===== config.mk =====
export PLATFORM = ihp-sg13g2
export DESIGN_NAME = rb_bus_arbiter_flat
export DESIGN_NICKNAME = d
export VERILOG_FILES = /design/src/rtl/rb_bus_arbiter_if.sv /design/src/rtl/rb_bus_arbiter.sv /design/src/flat_wrapper.sv
export SDC_FILE = /design/constraint.sdc
export NUM_CORES = 1
export LEC_CHECK = 0
export ABC_AREA = 1
export ABC_CLOCK_PERIOD_IN_PS = 3800
export BUFFER_PORTS_ARGS = -buffer_cell sg13g2_buf_2
export CAP_MARGIN = 20
export CORE_ASPECT_RATIO = 1.4
export CORE_MARGIN = 25
export CORE_UTILIZATION = 50
export CTS_CLUSTER_DIAMETER = 30
export DETAILED_ROUTE_END_ITERATION = 8
export PLACE_DENSITY = 0.83
export SLEW_MARGIN = 20
export SYNTH_ARGS = -nofsm -noshare
export SYNTH_HDL_FRONTEND = slang
export SYNTH_SLANG_ARGS = --single-unit

===== constraint.sdc =====
create_clock -name apb_pclk -period 3.8 [get_ports apb_pclk]
set_input_delay 0.57 -clock apb_pclk [delete_from_list [all_inputs] [get_ports apb_pclk]]
set_output_delay 0.57 -clock apb_pclk [all_outputs]
set_load 0.1 [all_outputs]

===== src/rtl/rb_bus_arbiter_if.sv =====
// Generic register-block bus shared by the two requesters, the arbiter and the register block.
// The slave modport is the arbiter's view; the master modport is the surrounding system's view.
interface rb_bus_arbiter_if #(
    parameter int AW = 12,
    parameter int DW = 32
);
    logic          m0_rd_en;
    logic          m0_wr_en;
    logic [AW-1:0] m0_addr;
    logic [DW-1:0] m0_wdata;
    logic [DW-1:0] m0_rdata;
    logic          m0_ack;
    logic          m0_err;

    logic          m1_rd_en;
    logic          m1_wr_en;
    logic [AW-1:0] m1_addr;
    logic [DW-1:0] m1_wdata;
    logic [DW-1:0] m1_rdata;
    logic          m1_ack;
    logic          m1_err;

    logic          rd_en;
    logic [AW-1:0] raddr;
    logic [DW-1:0] rdata;
    logic          rack;
    logic          raddrerr;
    logic          wr_en;
    logic [AW-1:0] waddr;
    logic [DW-1:0] wdata;
    logic          wack;
    logic          waddrerr;

    logic          grant_id;
    logic          busy;

    modport slave (
        input  m0_rd_en, m0_wr_en, m0_addr, m0_wdata,
        output m0_rdata, m0_ack, m0_err,
        input  m1_rd_en, m1_wr_en, m1_addr, m1_wdata,
        output m1_rdata, m1_ack, m1_err,
        output rd_en, raddr, wr_en, waddr, wdata,
        input  rdata, rack, raddrerr, wack, waddrerr,
        output grant_id, busy
    );

    modport master (
        output m0_rd_en, m0_wr_en, m0_addr, m0_wdata,
        input  m0_rdata, m0_ack, m0_err,
        output m1_rd_en, m1_wr_en, m1_addr, m1_wdata,
        input  m1_rdata, m1_ack, m1_err,
        input  rd_en, raddr, wr_en, waddr, wdata,
        output rdata, rack, raddrerr, wack, waddrerr,
        input  grant_id, busy
    );
endinterface


===== src/rtl/rb_bus_arbiter.sv =====
// Round-robin two-requester arbiter for the register-block generic bus (IDLE -> ACCESS -> RESP).
// Define RB_ARB_TIMEOUT_EN to add the ACCESS watchdog that force-completes a stuck transfer with an error.
module rb_bus_arbiter #(
    parameter int AW          = 12,
    parameter int DW          = 32,
    parameter int TIMEOUT_CYC = 16
) (
    input  logic            apb_pclk,
    input  logic            apb_preset,
    rb_bus_arbiter_if.slave bus
);
    typedef enum logic [1:0] {
        IDLE   = 2'd0,
        ACCESS = 2'd1,
        RESP   = 2'd2
    } state_t;

    state_t        state;
    logic          last_grant;
    logic          win_id;
    logic          win_wr;
    logic [AW-1:0] addr_q;
    logic [DW-1:0] wdata_q;

    logic          req0;
    logic          req1;
    logic          pick;
    logic          pick_wr;
    logic [AW-1:0] pick_addr;
    logic [DW-1:0] pick_wdata;

    logic          done;
    logic          timeout;
    logic          finish;
    logic          fin_err;
    logic [DW-1:0] fin_data;

    // A tie goes to whoever did not win last; a lone request simply wins.
    always_comb begin
        req0       = bus.m0_rd_en | bus.m0_wr_en;
        req1       = bus.m1_rd_en | bus.m1_wr_en;
        pick       = (req0 & req1) ? ~last_grant : req1;
        pick_wr    = pick ? bus.m1_wr_en : bus.m0_wr_en;
        pick_addr  = pick ? bus.m1_addr  : bus.m0_addr;
        pick_wdata = pick ? bus.m1_wdata : bus.m0_wdata;
    end

    // Only the ack matching the granted direction completes; a timeout reports error with zero data.
    always_comb begin
        done   = win_wr ? bus.wack : bus.rack;
        finish = done | timeout;
        if (done) begin
            fin_err  = win_wr ? bus.waddrerr : bus.raddrerr;
            fin_data = win_wr ? '0 : bus.rdata;
        end else begin
            fin_err  = 1'b1;
            fin_data = '0;
        end
    end

`ifdef RB_ARB_TIMEOUT_EN
    localparam int            CW   = $clog2(TIMEOUT_CYC);
    localparam logic [CW-1:0] TMAX = CW'(TIMEOUT_CYC - 1);

    logic [CW-1:0] tcnt;

    always_ff @(posedge apb_pclk or posedge apb_preset) begin
        if (apb_preset) begin
            tcnt <= '0;
        end else if (state != ACCESS) begin
            tcnt <= '0;
        end else if (!finish) begin
            tcnt <= tcnt + CW'(1);
        end
    end

    assign timeout = (state == ACCESS) && (tcnt == TMAX);
`else
    logic cfg_unused;

    assign timeout    = 1'b0;
    assign cfg_unused = (TIMEOUT_CYC >= 2);
`endif

    always_ff @(posedge apb_pclk or posedge apb_preset) begin
        if (apb_preset) begin
            state        <= IDLE;
            last_grant   <= 1'b1;
            win_id       <= 1'b0;
            win_wr       <= 1'b0;
            addr_q       <= '0;
            wdata_q      <= '0;
            bus.rd_en    <= 1'b0;
            bus.wr_en    <= 1'b0;
            bus.m0_ack   <= 1'b0;
            bus.m0_err   <= 1'b0;
            bus.m0_rdata <= '0;
            bus.m1_ack   <= 1'b0;
            bus.m1_err   <= 1'b0;
            bus.m1_rdata <= '0;
            bus.grant_id <= 1'b0;
            bus.busy     <= 1'b0;
        end else begin
            bus.m0_ack <= 1'b0;
            bus.m1_ack <= 1'b0;
            case (state)
                IDLE: begin
                    if (req0 | req1) begin
                        win_id       <= pick;
                        win_wr       <= pick_wr;
                        addr_q       <= pick_addr;
                        wdata_q      <= pick_wdata;
                        last_grant   <= pick;
                        bus.grant_id <= pick;
                        bus.wr_en    <= pick_wr;
                        bus.rd_en    <= ~pick_wr;
                        bus.busy     <= 1'b1;
                        state        <= ACCESS;
                    end
                end
                ACCESS: begin
                    if (finish) begin
                        bus.rd_en <= 1'b0;
                        bus.wr_en <= 1'b0;
                        if (win_id) begin
                            bus.m1_ack   <= 1'b1;
                            bus.m1_err   <= fin_err;
                            bus.m1_rdata <= fin_data;
                        end else begin
                            bus.m0_ack   <= 1'b1;
                            bus.m0_err   <= fin_err;
                            bus.m0_rdata <= fin_data;
                        end
                        state <= RESP;
                    end
                end
                RESP: begin
                    // Requests are deliberately not sampled here so a requester releasing on ack is not re-granted.
                    bus.busy <= 1'b0;
                    state    <= IDLE;
                end
                default: begin
                    bus.rd_en <= 1'b0;
                    bus.wr_en <= 1'b0;
                    bus.busy  <= 1'b0;
                    state     <= IDLE;
                end
            endcase
        end
    end

    assign bus.raddr = addr_q;
    assign bus.waddr = addr_q;
    assign bus.wdata = wdata_q;
endmodule

===== src/flat_wrapper.sv =====
// flat-port wrapper written by rule: the top's interface ports become plain ports
module rb_bus_arbiter_flat 
#(
    parameter int AW          = 12,
    parameter int DW          = 32,
    parameter int TIMEOUT_CYC = 16
)
  (apb_pclk, apb_preset, bus_m0_rd_en, bus_m0_wr_en, bus_m0_addr, bus_m0_wdata, bus_m0_rdata, bus_m0_ack, bus_m0_err, bus_m1_rd_en, bus_m1_wr_en, bus_m1_addr, bus_m1_wdata, bus_m1_rdata, bus_m1_ack, bus_m1_err, bus_rd_en, bus_raddr, bus_wr_en, bus_waddr, bus_wdata, bus_rdata, bus_rack, bus_raddrerr, bus_wack, bus_waddrerr, bus_grant_id, bus_busy);
  rb_bus_arbiter_if #(.AW(AW), .DW(DW)) bus_i ();
  input  logic apb_pclk;
  input  logic apb_preset;
  input wire logic [$bits(bus_i.m0_rd_en)-1:0] bus_m0_rd_en;
  input wire logic [$bits(bus_i.m0_wr_en)-1:0] bus_m0_wr_en;
  input wire logic [$bits(bus_i.m0_addr)-1:0] bus_m0_addr;
  input wire logic [$bits(bus_i.m0_wdata)-1:0] bus_m0_wdata;
  output wire logic [$bits(bus_i.m0_rdata)-1:0] bus_m0_rdata;
  output wire logic [$bits(bus_i.m0_ack)-1:0] bus_m0_ack;
  output wire logic [$bits(bus_i.m0_err)-1:0] bus_m0_err;
  input wire logic [$bits(bus_i.m1_rd_en)-1:0] bus_m1_rd_en;
  input wire logic [$bits(bus_i.m1_wr_en)-1:0] bus_m1_wr_en;
  input wire logic [$bits(bus_i.m1_addr)-1:0] bus_m1_addr;
  input wire logic [$bits(bus_i.m1_wdata)-1:0] bus_m1_wdata;
  output wire logic [$bits(bus_i.m1_rdata)-1:0] bus_m1_rdata;
  output wire logic [$bits(bus_i.m1_ack)-1:0] bus_m1_ack;
  output wire logic [$bits(bus_i.m1_err)-1:0] bus_m1_err;
  output wire logic [$bits(bus_i.rd_en)-1:0] bus_rd_en;
  output wire logic [$bits(bus_i.raddr)-1:0] bus_raddr;
  output wire logic [$bits(bus_i.wr_en)-1:0] bus_wr_en;
  output wire logic [$bits(bus_i.waddr)-1:0] bus_waddr;
  output wire logic [$bits(bus_i.wdata)-1:0] bus_wdata;
  input wire logic [$bits(bus_i.rdata)-1:0] bus_rdata;
  input wire logic [$bits(bus_i.rack)-1:0] bus_rack;
  input wire logic [$bits(bus_i.raddrerr)-1:0] bus_raddrerr;
  input wire logic [$bits(bus_i.wack)-1:0] bus_wack;
  input wire logic [$bits(bus_i.waddrerr)-1:0] bus_waddrerr;
  output wire logic [$bits(bus_i.grant_id)-1:0] bus_grant_id;
  output wire logic [$bits(bus_i.busy)-1:0] bus_busy;
  assign bus_i.m0_rd_en = bus_m0_rd_en;
  assign bus_i.m0_wr_en = bus_m0_wr_en;
  assign bus_i.m0_addr = bus_m0_addr;
  assign bus_i.m0_wdata = bus_m0_wdata;
  assign bus_m0_rdata = bus_i.m0_rdata;
  assign bus_m0_ack = bus_i.m0_ack;
  assign bus_m0_err = bus_i.m0_err;
  assign bus_i.m1_rd_en = bus_m1_rd_en;
  assign bus_i.m1_wr_en = bus_m1_wr_en;
  assign bus_i.m1_addr = bus_m1_addr;
  assign bus_i.m1_wdata = bus_m1_wdata;
  assign bus_m1_rdata = bus_i.m1_rdata;
  assign bus_m1_ack = bus_i.m1_ack;
  assign bus_m1_err = bus_i.m1_err;
  assign bus_rd_en = bus_i.rd_en;
  assign bus_raddr = bus_i.raddr;
  assign bus_wr_en = bus_i.wr_en;
  assign bus_waddr = bus_i.waddr;
  assign bus_wdata = bus_i.wdata;
  assign bus_i.rdata = bus_rdata;
  assign bus_i.rack = bus_rack;
  assign bus_i.raddrerr = bus_raddrerr;
  assign bus_i.wack = bus_wack;
  assign bus_i.waddrerr = bus_waddrerr;
  assign bus_grant_id = bus_i.grant_id;
  assign bus_busy = bus_i.busy;
  rb_bus_arbiter #(.AW(AW), .DW(DW), .TIMEOUT_CYC(TIMEOUT_CYC)) u_core (.apb_pclk(apb_pclk), .apb_preset(apb_preset), .bus(bus_i));
endmodule

* Word-level counts from Yosys, hierarchy flattened
Cells that the tools add are included.
** Word-level totals
- Register bits after elaboration :: 120
- Output and inout bits :: 128
- Word-level logic and storage cells :: 58
** Cells by class
- Equal/unequal tests :: 4
- Multiplexer cells :: 23
- Bitwise logic cells :: 9
- Reduce and logical (&&, ||, !) cells :: 7
** Operators by type and width (number)
- 32-bit two-way mux :: 2
- 1-bit two-way mux :: 14
- 12-bit two-way mux :: 1
- 3-bit AND reduction :: 3
- 1-bit one-hot mux with 3 select lines :: 2
- 2-bit AND reduction :: 3
- 1-bit NOT :: 5
- 2-bit two-way mux :: 2
- 2-bit by 1-bit != test with 1-bit output, second input constant :: 2
- 2-bit one-hot mux with 2 select lines :: 1
- 1-bit OR :: 3
- 2-bit by 1-bit == test with 1-bit output, second input constant :: 1
- 2-bit == test, second input constant :: 1
- 2-bit zero test :: 1
- 1-bit one-hot mux with 2 select lines :: 1
- 1-bit AND :: 1

* Depth between registers and ports, before layout
Gate-level depths: netlist of run 1.
- Depth after elaboration :: 7
- Depth in mapped cells :: 9

* Worst setup path before layout of run 1
Ideal clock, no wire load.
- Path kind :: flip-flop to output port
- From :: register u_core.addr_q[0], in the netlist u_core.bus.raddr[0]
- To :: output bus_waddr[0]
- Arrival time :: 0.871 ns
- Data required time :: 3.230 ns
- Slack :: 2.359 ns
- Cell stages (with the launch flop) :: 2
- Buffers on the path :: 1
- Cells stage by stage :: dfrbpq_1 buf_1
** RTL lines
- start, declared :: RTL line rb_bus_arbiter.sv:22 : logic [AW-1:0] addr_q;
- start signal, assigned :: RTL line rb_bus_arbiter.sv:111 : addr_q <= pick_addr;
- end, declared :: RTL line flat_wrapper.sv:29 : output wire logic [$bits(bus_i.waddr)-1:0] bus_waddr;
No word-level cell between the ends.

* Final worst setup path of run 1
- From :: register u_core.win_wr
- To :: register u_core.bus.m1_rdata[28] (netlist name)
** On the way
- Word-level cells in the longest chain between the ends :: 2
- Elaborated cells between the ends (all ways) :: 3
- Classes of those cells :: mux (2); reduce/logical (1)
** Ends and longest elaborated chain
- start, declared :: RTL line rb_bus_arbiter.sv:21 : logic win_wr;
- start signal, assigned :: RTL line rb_bus_arbiter.sv:110 : win_wr <= pick_wr;
- 1-bit two-way mux :: RTL line rb_bus_arbiter.sv:50 : done = win_wr ? bus.wack : bus.rack;
- 3-bit AND reduction (no source line)
Several ways; a longest one is shown, not always the timed one.
A chain may end at the register's enable or synchronous reset.

==> summary.txt, run 1 <==
Place
  • GP Congestion: 0.6192
  • Final HPWL DP: 21650 µm
  • I/O Buffers: 257

GRT
  • Largest net degree at the start of global routing: 17
  • First-pass GRT wire length: 39800 µm
  • Top Usage Layer GRT: Metal2
  • GR Layer Usage Metal2: 21.45%
  • GRT overflow: 0
  • Antenna violations before repair: 0
  • Total global-route track usage: 9.600%
  • Number of global-route vias before repair: 5499
  • GRT Metal4 Usage: 0.1185%
  • Metal3 GRT Util: 17.16%

Routing
  • WL per Instance: 28.18 µm
  • Routed vias: 5254
  • Drt drc: 0
  • Post-Route WL: 27280 µm
  • Via/cell ratio: 5.428
  • Routed Antenna Nets: 0
  • DRT iter0 DRCs: 264
  • 1st-pass router iterations: 4

Floorplan
  • Die height: 220.3 µm
  • Die footprint: 0.03781 mm²
  • Starting Density: 51.48%
  • Tap cells: 0
  • Top-level port count: 258
  • Core Area: 0.02012 mm²
  • Chip Width: 171.6 µm
  • # rows: 44

Synth
  • Synth Instances: 629
  • Post-Syn Area: 0.01036 mm²
  • Synth Register Bits: 120
  • Yosys warns: 1
  • Avg Synthesized Cell Area: 16.47 µm²
  • Synthesized Nets: 759
  • Cell variety after synth: 19
  • Sequential fraction of the synthesis area: 56.76%
  • Main flop type after synthesis: dfrbpq_1

Timing
  • Final Slew Violations: 0
  • Hold Violations, Final: 0
  • Max-fanout violation count: 1
  • Unrepaired setup endpoints after global routing: no
  • Min Tclk post-route: 1606 ps
  • WHS: 292.9 ps
  • Least-Margin Pin Slew: 272.8 ps
  • Max_slew headroom: 89.12%
  • Fin crit share: 42.25%
  • FMAX: 622.9 MHz
  • Setup_tns: 0 ps
  • Setup violators final: 0
  • Final clock skew: 18.88 ps

Worst setup path
  • Crit Path Max Fanout: 6
  • Req. time, crit path: 4020 ps
  • Type of origin of the critical path: register
  • Critical Path End Type: register
  • Crit path cell chain: nand2b_2, nand2_2, nand2_2, nor2_2, buf_1, buf_1, buf_1, buf_1, buf_1, nand2_1, o21ai_1
  • Crit path buf inv count: 5
  • CP top delay family: buffers and inverters
  • Crit-path most repeated cell: buf_1
  • Kind of critical path: register to register
  • CP Data Arrival Time: 1830 ps
  • Slowest CP cell: dfrbpq_1
  • Slowest stage delay, CP: 220 ps

Job
  • Max cap viols: 0

Layout
  • Multi-input gate area: 0.003199 mm²
  • Area grow syn2layout: 34.85%
  • Antenna Cells: 0
  • Sequential cell area: 0.005879 mm²
  • Post-layout nets: 1092
  • Most common cell after layout, fill and taps aside: buf_2
  • Share of layout cells above drive strength 1: 32.23%
  • Filler cells: 932
  • Commonest cells after routing, fill and taps aside: buf_2, nand3_1, nand2_1

Run status
  • Violated checks: max-fanout violations
  • Status: finished, violations left

Clock network
  • Setup bufs post-CTS: 0
  • Clock root cell: buf_8
  • CTS Hold Bufs: 0
  • Clock Latency Late Sink: 370 ps
  • Post_cts resized: 0
  • Clock tree buffer depth: 3
  • CTS Sinks: 120
  • Total CTS buffers: 49
  • Clock Pin Slew Worst Setup and Hold Paths: 20 ps
  • CTS tree: built
  • Htree depth: 5

Power and ir drop
  • Pwr dens: 572.2 mW/mm²
  • VDD IR max: 7.447 mV
  • Pleak: 498.1 nW

Worst hold path
  • HP Class: register to register
==> final cells by class <==
class,count,share of cell area (%)
Timing Repair Buffer,338,20.90
Inverter,77,3.014
Clock inverter,8,0.3118
Clock buffer,49,10.77
Sequential cell,120,42.09
Multi-Input combinational cell,376,22.91
==> registers in the layout, summed over array words and instances, names as in the netlist <==
signal and cells:
u_core.bus.grant_id 1, u_core.bus.m0_err 1, u_core.bus.wdata 32, u_core.last_grant 1
u_core.bus.m1_err 1, u_core.win_wr 1, u_core.bus.wr_en 1, u_core.bus.m0_ack 1
u_core.bus.m1_ack 1, u_core.state 2, u_core.bus.m0_rdata 32, u_core.bus.m1_rdata 32
u_core.bus.raddr 12, u_core.bus.busy 1, u_core.bus.rd_en 1
==> stage by stage <==
step	instance area [µm²]	total power [mW]	setup WS (ps)	cells	util [%]
4_1_cts	13970	8.021	2204	968	69.42
5_1_grt	13970	8.301	1994	968	69.42
3_5_place_dp	12420	6.252	1836	911	61.72
3_3_place_gp	12420	6.212	1907	911	61.72
2_1_floorplan	10360	5.626	966.7	629	-
6_report	13970	7.990	2194	968	69.42
==> final timing paths <==
| path | from | endpoint | slack, ps | cells past startpoint |
|---|---|---|---|---|
| worst max-delay path | u_core.win_wr$_DFFE_PP0P_ | u_core.bus.m1_rdata[28]$_DFFE_PP0P_ | 2190 | 11 |
| max in group asynchronous | apb_preset | u_core.bus.wdata[14]$_DFFE_PP0P_ | 2630 | 5 |
| worst min-delay path | u_core.bus.m1_rdata[22]$_DFFE_PP0P_ | u_core.bus.m1_rdata[22]$_DFFE_PP0P_ | 290 | 2 |
| min in group asynchronous | apb_preset | u_core.bus.m0_rdata[9]$_DFFE_PP0P_ | 650 | 3 |
| worst max register to register | u_core.win_wr$_DFFE_PP0P_ | u_core.bus.m1_rdata[28]$_DFFE_PP0P_ | 2190 | 11 |
| worst min register to register | u_core.bus.m1_rdata[22]$_DFFE_PP0P_ | u_core.bus.m1_rdata[22]$_DFFE_PP0P_ | 290 | 2 |
==> layer usage <==
layer   routed length (µm)  share of wire, %  vias up
Metal1                   -                 -     2784
Metal4                 590               2.2        0
Metal2               12880                47     2375
Metal5                   0                 0        -
Metal3               13800                51       95
==> Yosys cell counts (2+ instances only) <==
| master | n | area (µm²) |
|---|---|---|
| nand3_1 | 136 | 1234 |
| nand2_1 | 126 | 914.5 |
| dfrbpq_1 | 120 | 5879 |
| inv_1 | 76 | 413.7 |
| o21ai_1 | 69 | 626.0 |
| nor2b_1 | 32 | 290.3 |
| buf_1 | 28 | 203.2 |
| buf_2 | 9 | 81.65 |
| buf_8 | 9 | 212.3 |
| buf_16 | 7 | 317.5 |
| nor2_1 | 5 | 36.29 |
| buf_4 | 3 | 43.55 |
| nand2_2 | 2 | 21.77 |
| nor2_2 | 2 | 21.77 |
==> cells by family after synthesis <==
family	share of synthesized area, %
AOI/OAI and AO/OA	6.254
buffers and inverters	12.35
DFF	56.76
muxes	0.1752
and+or+nand+nor	24.46
==> power by group <==
part           internal, mW  switching [mW]
combinational         0.696            2.85
sequential             2.51           0.203
clock                  1.25           0.483
total                  4.46            3.53
==> worst min-delay path, cell delays in order, from the launching register on <==
cell	delay, ps
dfrbpq_1	170
inv_1	30
o21ai_1	50
(Power assumes the default switching activity.)
==> run 2: changes to the inputs <==
Settings changed: ABC_CLOCK_PERIOD_IN_PS 3800 to 1500.
Clock period 3.8 ns to 1.5 ns, I/O delays scaled along.
==> run 2 against run 1 <==
The run still ends with max-fanout violations unresolved. Worst setup slack worse by 2000 ps. Maximum frequency rose by 21%. Flip-flop and latch count is the same. Combinational power rose to 2.6 times the previous value. Clock skew shrank 10 ps. Critical path type unchanged.
==> summary.txt, run 2 (synthesis gave the netlist of run 1 again) <==
Worst hold path
  • Worst Hold Depth: 3 (+1)
  • HP Class: input pin to register
  • Hold Startpoint: bus_m0_wdata[22]

Timing
  • Hold Violations, Final: 0 (unchanged)
  • Max-fanout violation count: 1 (unchanged)
  • Final clock skew: 8.575 ps (-10.30 ps)
  • Setup violators final: 0 (unchanged)
  • Min Tclk post-route: 1322 ps (-283.5 ps)
  • FMAX: 756.4 MHz (+21%)
  • Least-Margin Pin Slew: 239.7 ps (-33.19 ps)
  • Fin crit share: 88.13% (+46 points)
  • WHS: 52.79 ps (-240.2 ps)
  • Final Slew Violations: 0 (unchanged)
  • Setup_tns: 0 ps (unchanged)
  • Max_slew headroom: 90.44% (+1.3 points)
  • Unrepaired setup endpoints after global routing: no

Worst setup path
  • Kind of critical path: register to register
  • Req. time, crit path: 1730 ps (-2290 ps)
  • Type of origin of the critical path: register
  • Slowest stage delay, CP: 200 ps (-20 ps)
  • FF-to-FF Start: u_core.state[1]$_DFFE_PP0P_
  • Worst reg2reg path depth: 8 (-3)
  • Slowest CP cell: buf_1
  • Crit path cell chain: inv_1, nand2_1, a21oi_1, buf_2, buf_1, buf_1, nand3_1, nand3_1
  • CP Launch Point: u_core.state[1]$_DFFE_PP0P_
  • CP Data Arrival Time: 1550 ps (-280 ps)
  • Critical Path End Type: register
  • Crit Path Max Fanout: 8 (+2)

GRT
  • First-pass GRT wire length: 40200 µm (+1.0%)
  • Antenna violations before repair: 0 (unchanged)
  • Metal3 GRT Util: 16.98% (-0.19 points)
  • Top Usage Layer GRT: Metal2
  • GRT Metal4 Usage: 0% (-0.12 points)
  • GR Layer Usage Metal2: 22.68% (+1.2 points)
  • Total global-route track usage: 9.795% (+0.19 points)
  • Largest net degree at the start of global routing: 17 (unchanged)
  • GRT overflow: 0 (unchanged)
  • Number of global-route vias before repair: 5530 (+0.56%)

Clock network
  • Htree depth: 5 (unchanged)
  • Clock Pin Slew Worst Setup and Hold Paths: 20 ps (about the same)
  • Clock tree buffer depth: 3 (unchanged)
  • Clock root cell: buf_8
  • Clock Latency Late Sink: 370 ps (about the same)
  • CTS Sinks: 120 (unchanged)
  • Post_cts resized: 0 (unchanged)
  • Total CTS buffers: 49 (unchanged)
  • Setup bufs post-CTS: 0 (unchanged)
  • CTS Hold Bufs: 0 (unchanged)
  • CTS tree: built

Layout
  • Final Instance Area: 0.01411 mm² (+1.1%)
  • Commonest cells after routing, fill and taps aside: buf_2, nand3_1, nand2_1
  • Multi-input gate area: 0.003199 mm² (unchanged)
  • Filler cells: 929 (-0.32%)
  • Share of layout cells above drive strength 1: 33.37% (+1.1 points)
  • Sequential cell area: 0.005879 mm² (unchanged)
  • Antenna Cells: 0 (unchanged)
  • Area grow syn2layout: 36.28%
  • Post-layout nets: 1104 (+1.1%)
  • Fin util: 70.16% (+0.74 points)
  • Most common cell after layout, fill and taps aside: buf_2

Power and ir drop
  • Pleak: 492.7 nW (-1.1%)
  • VDD IR max: 30.89 mV (+310%)
  • Pwr dens: 1444 mW/mm² (+150%)

Routing
  • Post-Route WL: 27830 µm (+2.0%)
  • WL per Instance: 28.39 µm (+0.77%)
  • DRT iter0 DRCs: 242 (-8.3%)
  • Via/cell ratio: 5.481 (+0.98%)
  • 1st-pass router iterations: 5 (+1)
  • Routed vias: 5371 (+2.2%)
  • Drt drc: 0 (unchanged)
  • Routed Antenna Nets: 0 (unchanged)

Floorplan
  • Die footprint: 0.03781 mm² (unchanged)
  • Starting Density: 51.48% (unchanged)
  • Die height: 220.3 µm (unchanged)
  • # rows: 44 (unchanged)
  • Top-level port count: 258 (unchanged)
  • Core Area: 0.02012 mm² (unchanged)
  • Chip Width: 171.6 µm (unchanged)
  • Tap cells: 0 (unchanged)

Job
  • Max cap viols: 0 (unchanged)

Place
  • Placed Area: 0.01257 mm² (+1.2%)
  • Final HPWL DP: 22170 µm (+2.4%)
  • GP Congestion: 0.6150 (-0.68%)
  • I/O Buffers: 257 (unchanged)

Run status
  • Status: finished, violations left
  • Violated checks: max-fanout violations
run 2: cell types whose count changed in the layout (fill, tap and decap cells not counted), sizes merged:
cell / previous run / this run
buf: 387 / 399
run 2: metrics by stage:
step | setup slack (ps) | total power, mW | std cells
global route | 83.73 | 21.12 | 980
CTS | 229.8 | 20.45 | 980
detailed placement | 243.7 | 15.96 | 923
global placement | 311.1 | 15.84 | 923
finish | 178.0 | 20.38 | 980
floorplan | 14.71 | 14.23 | 629
run 2: per-layer routing:
layer | share of wire [%] | wire [µm]
Metal2 | 48 | 13460
Metal3 | 50 | 13810
Metal4 | 2.0 | 550
Metal5 | 0.011 | 3
run 2: power breakdown:
part           internal [mW]  switching, mW
clock network           3.17           1.23
logic                   1.85           7.26
registers               6.36          0.514
total                   11.4           9.00
run 2: cell type report:
class / count / share of cell area (%)
clock buffers: 49 / 10.66
clock inverters: 8 / 0.3085
inverters: 77 / 2.995
multi-input cells: 376 / 22.66
flip-flops and latches: 120 / 41.65
repair buffers: 350 / 21.73
run 2: worst max-delay path, delay by kind of cell, from the launching register on:
kind                   cells  cell delay [ps]
AO/OA/AOI/OAI              1              120
AND/OR/NAND/NOR            3              340
buffers and inverters      4              550
flip-flops                 1              170
run 2: final timing paths:
path / end / slack (ps)
worst max-delay path: u_core.bus.wdata[28]$_DFFE_PP0P_ / 180
worst min-delay path: u_core.bus.wdata[22]$_DFFE_PP0P_ / 50
worst max register to register: u_core.bus.wdata[28]$_DFFE_PP0P_ / 180
worst min register to register: u_core.bus.m0_rdata[19]$_DFFE_PP0P_ / 290
max in group asynchronous: u_core.bus.m1_rdata[24]$_DFFE_PP0P_ / 810
min in group asynchronous: u_core.bus.m1_rdata[22]$_DFFE_PP0P_ / 290
==> run 3: changes to the inputs <==
Settings changed: ABC_AREA 1 to default, CORE_UTILIZATION 50 to 49, PLACE_DENSITY 0.83 to 0.82.
==> run 3 against run 2 <==
The run still ends with max-fanout violations unresolved. Clock power hardly changed. Worst setup slack better by 80 ps. Clock-buffer cell count stayed put. Final area is 3.3% lower. Final cell count is 20% lower. Register-to-register slack better by 80 ps. Sequential share of layout area is 1.4 points higher. Worst hold slack better by 2.9 ps. Sequential power is 3.1% higher. Synthesized area is 3.2% lower. Critical endpoint is now u_core.bus.wdata[16]$_DFFE_PP0P_.
==> summary.txt, run 3 <==
Run status
  • Status: finished, violations left
  • Violated checks: max-fanout violations

Floorplan
  • Starting Density: 50.21% (-1.3 points)
  • Core Area: 0.01996 mm² (-0.79%)
  • Die footprint: 0.03745 mm² (-0.94%)
  • Tap cells: 0 (unchanged)
  • # rows: 44 (unchanged)
  • Chip Width: 170.9 µm (-0.45%)
  • Top-level port count: 258 (unchanged)
  • Die height: 219.2 µm (-0.49%)

Synth
  • Compound-Gate Fraction of Synth Area: 6.645% (+0.39 points)
  • Area leader, netlist: dfrbpq_1
  • Synth top cells by count: dfrbpq_1, mux2_1, o21ai_1
  • Area share of and/or/nand/nor cells after synthesis: 8.818% (-16 points)
  • Area contributors post-synth: dfrbpq_1, mux2_1, o21ai_1, nand2_1, buf_16
  • Synth Register Bits: 120 (unchanged)
  • Synth Instances: 445 (-29%)
  • Synthesized Nets: 575 (-24%)
  • Main flop type after synthesis: dfrbpq_1
  • Largest family of logic cells by synthesized area: multiplexers
  • Area share of the largest cell type after synthesis: 58.66% (+1.9 points)
  • Avg Synthesized Cell Area: 22.52 µm² (+37%)
  • Top-count cell post-synth: dfrbpq_1
  • Xor/xnor cell area share of the yosys netlist: 0% (unchanged)
  • Mux contribution to synthesized area: 17.04% (+17 points)
  • Cell variety after synth: 21 (+2)
  • Post-Syn Area: 0.01002 mm² (-3.2%)
  • Yosys warns: 1 (unchanged)
  • Sequential fraction of the synthesis area: 58.66% (+1.9 points)

Worst hold path
  • Worst Hold Depth: 3 (unchanged)
  • HP Class: input pin to register
  • Hold Startpoint: bus_rdata[2]

Worst setup path
  • Critical Path End Type: register
  • Req. time, crit path: 1740 ps (about the same)
  • Slowest CP cell: o21ai_1
  • Crit-path most repeated cell: mux2_1
  • Critical Path End: u_core.bus.wdata[16]$_DFFE_PP0P_
  • Kind of critical path: register to register
  • Crit path cell chain: o21ai_1, buf_8, buf_1, mux2_1, mux2_1
  • Reg2reg end: u_core.bus.wdata[16]$_DFFE_PP0P_
  • Slowest stage delay, CP: 230 ps (+30 ps)
  • FF-to-FF Start: u_core.last_grant$_DFFE_PP1P_
  • CP Data Arrival Time: 1480 ps (-70 ps)
  • Type of origin of the critical path: register
  • Worst reg2reg path depth: 5 (-3)
  • Reg2Reg Setup Slack: 260 ps (+80 ps)
  • CP Launch Point: u_core.last_grant$_DFFE_PP1P_
  • Crit Path Max Fanout: 8 (unchanged)

Layout
  • Post-layout nets: 911 (-17%)
  • Final Instance Area: 0.01364 mm² (-3.3%)
  • Antenna Cells: 0 (unchanged)
  • Area grow syn2layout: 36.16% (about the same)
  • Commonest cells after routing, fill and taps aside: buf_2, dfrbpq_1, mux2_1
  • Filler cells: 872 (-6.1%)
  • Share of layout cells above drive strength 1: 40.91% (+7.5 points)
  • Most common cell after layout, fill and taps aside: buf_2

Place
  • Dpl ws: 153.9 ps (-89.86 ps)
  • I/O Buffers: 257 (unchanged)
  • GP Congestion: 0.6125 (-0.41%)
  • Placed Area: 0.01210 mm² (-3.7%)
  • Final HPWL DP: 20560 µm (-7.3%)

GRT
  • GRT overflow: 0 (unchanged)
  • First-pass GRT wire length: 35430 µm (-12%)
  • Total global-route track usage: 8.715% (-1.1 points)
  • Largest net degree at the start of global routing: 17 (unchanged)
  • Number of global-route vias before repair: 4668 (-16%)
  • Antenna violations before repair: 0 (unchanged)

Clock network
  • CTS tree: built
  • Setup bufs post-CTS: 0 (unchanged)
  • Clock Latency Late Sink: 360 ps (about the same)
  • CTS Sinks: 120 (unchanged)
  • Clock Pin Slew Worst Setup and Hold Paths: 20 ps (about the same)
  • CTS Hold Bufs: 0 (unchanged)
  • Post_cts resized: 0 (unchanged)
  • Total CTS buffers: 49 (unchanged)
  • Htree depth: 5 (unchanged)
  • Clock root cell: buf_8
  • Clock tree buffer depth: 3 (unchanged)

Routing
  • 1st-pass router iterations: 4 (-1)
  • WL Metal2: 12380 µm (-8.0%)
  • Metal3 WL: 12160 µm (-12%)
  • DR WL Metal4: 363 µm (-34%)
  • WL per Instance: 31.65 µm (+11%)
  • Post-Route WL: 24910 µm (-10%)
  • Via/cell ratio: 5.506 (+0.46%)
  • Routed Antenna Nets: 0 (unchanged)
  • Drt drc: 0 (unchanged)
  • Routed vias: 4333 (-19%)
  • DRT iter0 DRCs: 143 (-41%)

Timing
  • Fin crit share: 82.80% (-5.3 points)
  • Min Tclk post-route: 1242 ps (-79.95 ps)
  • Final Slew Violations: 0 (unchanged)
  • Max_slew headroom: 90.33% (-0.11 points)
  • Setup violators final: 0 (unchanged)
  • Unrepaired setup endpoints after global routing: no
  • Least-Margin Pin Slew: 242.4 ps (+2.776 ps)
  • FMAX: 805.1 MHz (+6.4%)
  • Setup_tns: 0 ps (unchanged)
  • Final clock skew: 4.512 ps (-4.063 ps)
  • Hold Violations, Final: 0 (unchanged)
  • Max-fanout violation count: 1 (unchanged)
  • Final Worst Setup Slack: 258.0 ps (+79.95 ps)

Power and ir drop
  • VDD IR max: 44.03 mV (+43%)
  • Tot Pwr: 21.25 mW (+4.2%)
  • Pleak: 527.5 nW (+7.1%)
  • Pwr dens: 1557 mW/mm² (+7.8%)

Job
  • Max cap viols: 0 (unchanged)
## run 3: cell count changes after synthesis, sizes merged, moves of 31 or more
cell	change
inv	-72
mux2	+93
nand2	-61
nand2b	+32
nand3	-134
nor2b	-31
## run 3: how the worst min path moves through the flow
stage	endpoint	slack, ps
3_3_place_gp	u_core.bus.m1_rdata[28]$_DFFE_PP0P_	270
3_5_place_dp	u_core.bus.m0_rdata[30]$_DFFE_PP0P_	280
6_report	u_core.bus.m1_rdata[2]$_DFFE_PP0P_	60
2_1_floorplan	u_core.bus.busy$_DFFE_PP0P_	280
5_1_grt	u_core.bus.m1_rdata[7]$_DFFE_PP0P_	40
4_1_cts	u_core.bus.m1_rdata[2]$_DFFE_PP0P_	40
## run 3: through the flow
| step | cells | util, % | hold slack (ps) |
|---|---|---|---|
| global placement | 730 | 60.61 | 270.4 |
| floorplan | 445 | - | 284.4 |
| global route | 787 | 68.36 | 38.13 |
| detailed placement | 730 | 60.61 | 276.0 |
| CTS | 787 | 68.36 | 35.50 |
| finish | 787 | 68.36 | 55.72 |
## run 3: logic make-up (layout without fill, tap and decap cells)
| family | after synthesis | in the layout |
|---|---|---|
| AO/OA/AOI/OAI | 73 | 73 |
| multiplexers | 94 | 94 |
| buffers and inverters | 48 | 390 |
| AND/OR/NAND/NOR | 110 | 110 |
| flip-flops | 120 | 120 |
## run 3: power by group
| group | total [mW] | internal, mW | switching [mW] |
|---|---|---|---|
| clock network | 4.38 | 3.17 | 1.21 |
| logic | 9.78 | 2.41 | 7.37 |
| registers | 7.08 | 6.52 | 0.566 |
| total | 21.2 | 12.1 | 9.15 |
## run 3: per-layer routing
layer | GRT usage [%] | vias up | part of all wire [%]
Metal5 | 0 | - | 0
Metal4 | 0 | 0 | 1.5
Metal3 | 15.16 | 64 | 49
Metal2 | 20.14 | 1983 | 50
Metal1 | - | 2286 | -
## run 3: critical path: cells and delay by family (launching register included)
family          cells  cell delay (ps)
mux                 2              340
flops               1              200
compound gates      1              230
buf+inv             2              360
## run 3: area by class of cell
| class | instances | area (µm²) | share of cell area [%] |
|---|---|---|---|
| flip-flops and latches | 120 | 5879 | 43.09 |
| multi-input cells | 277 | 3257 | 23.87 |
| repair buffers | 328 | 2932 | 21.49 |
| clock buffers | 49 | 1504 | 11.02 |
| clock inverters | 8 | 43.55 | 0.3191 |
| inverters | 5 | 29.03 | 0.2128 |
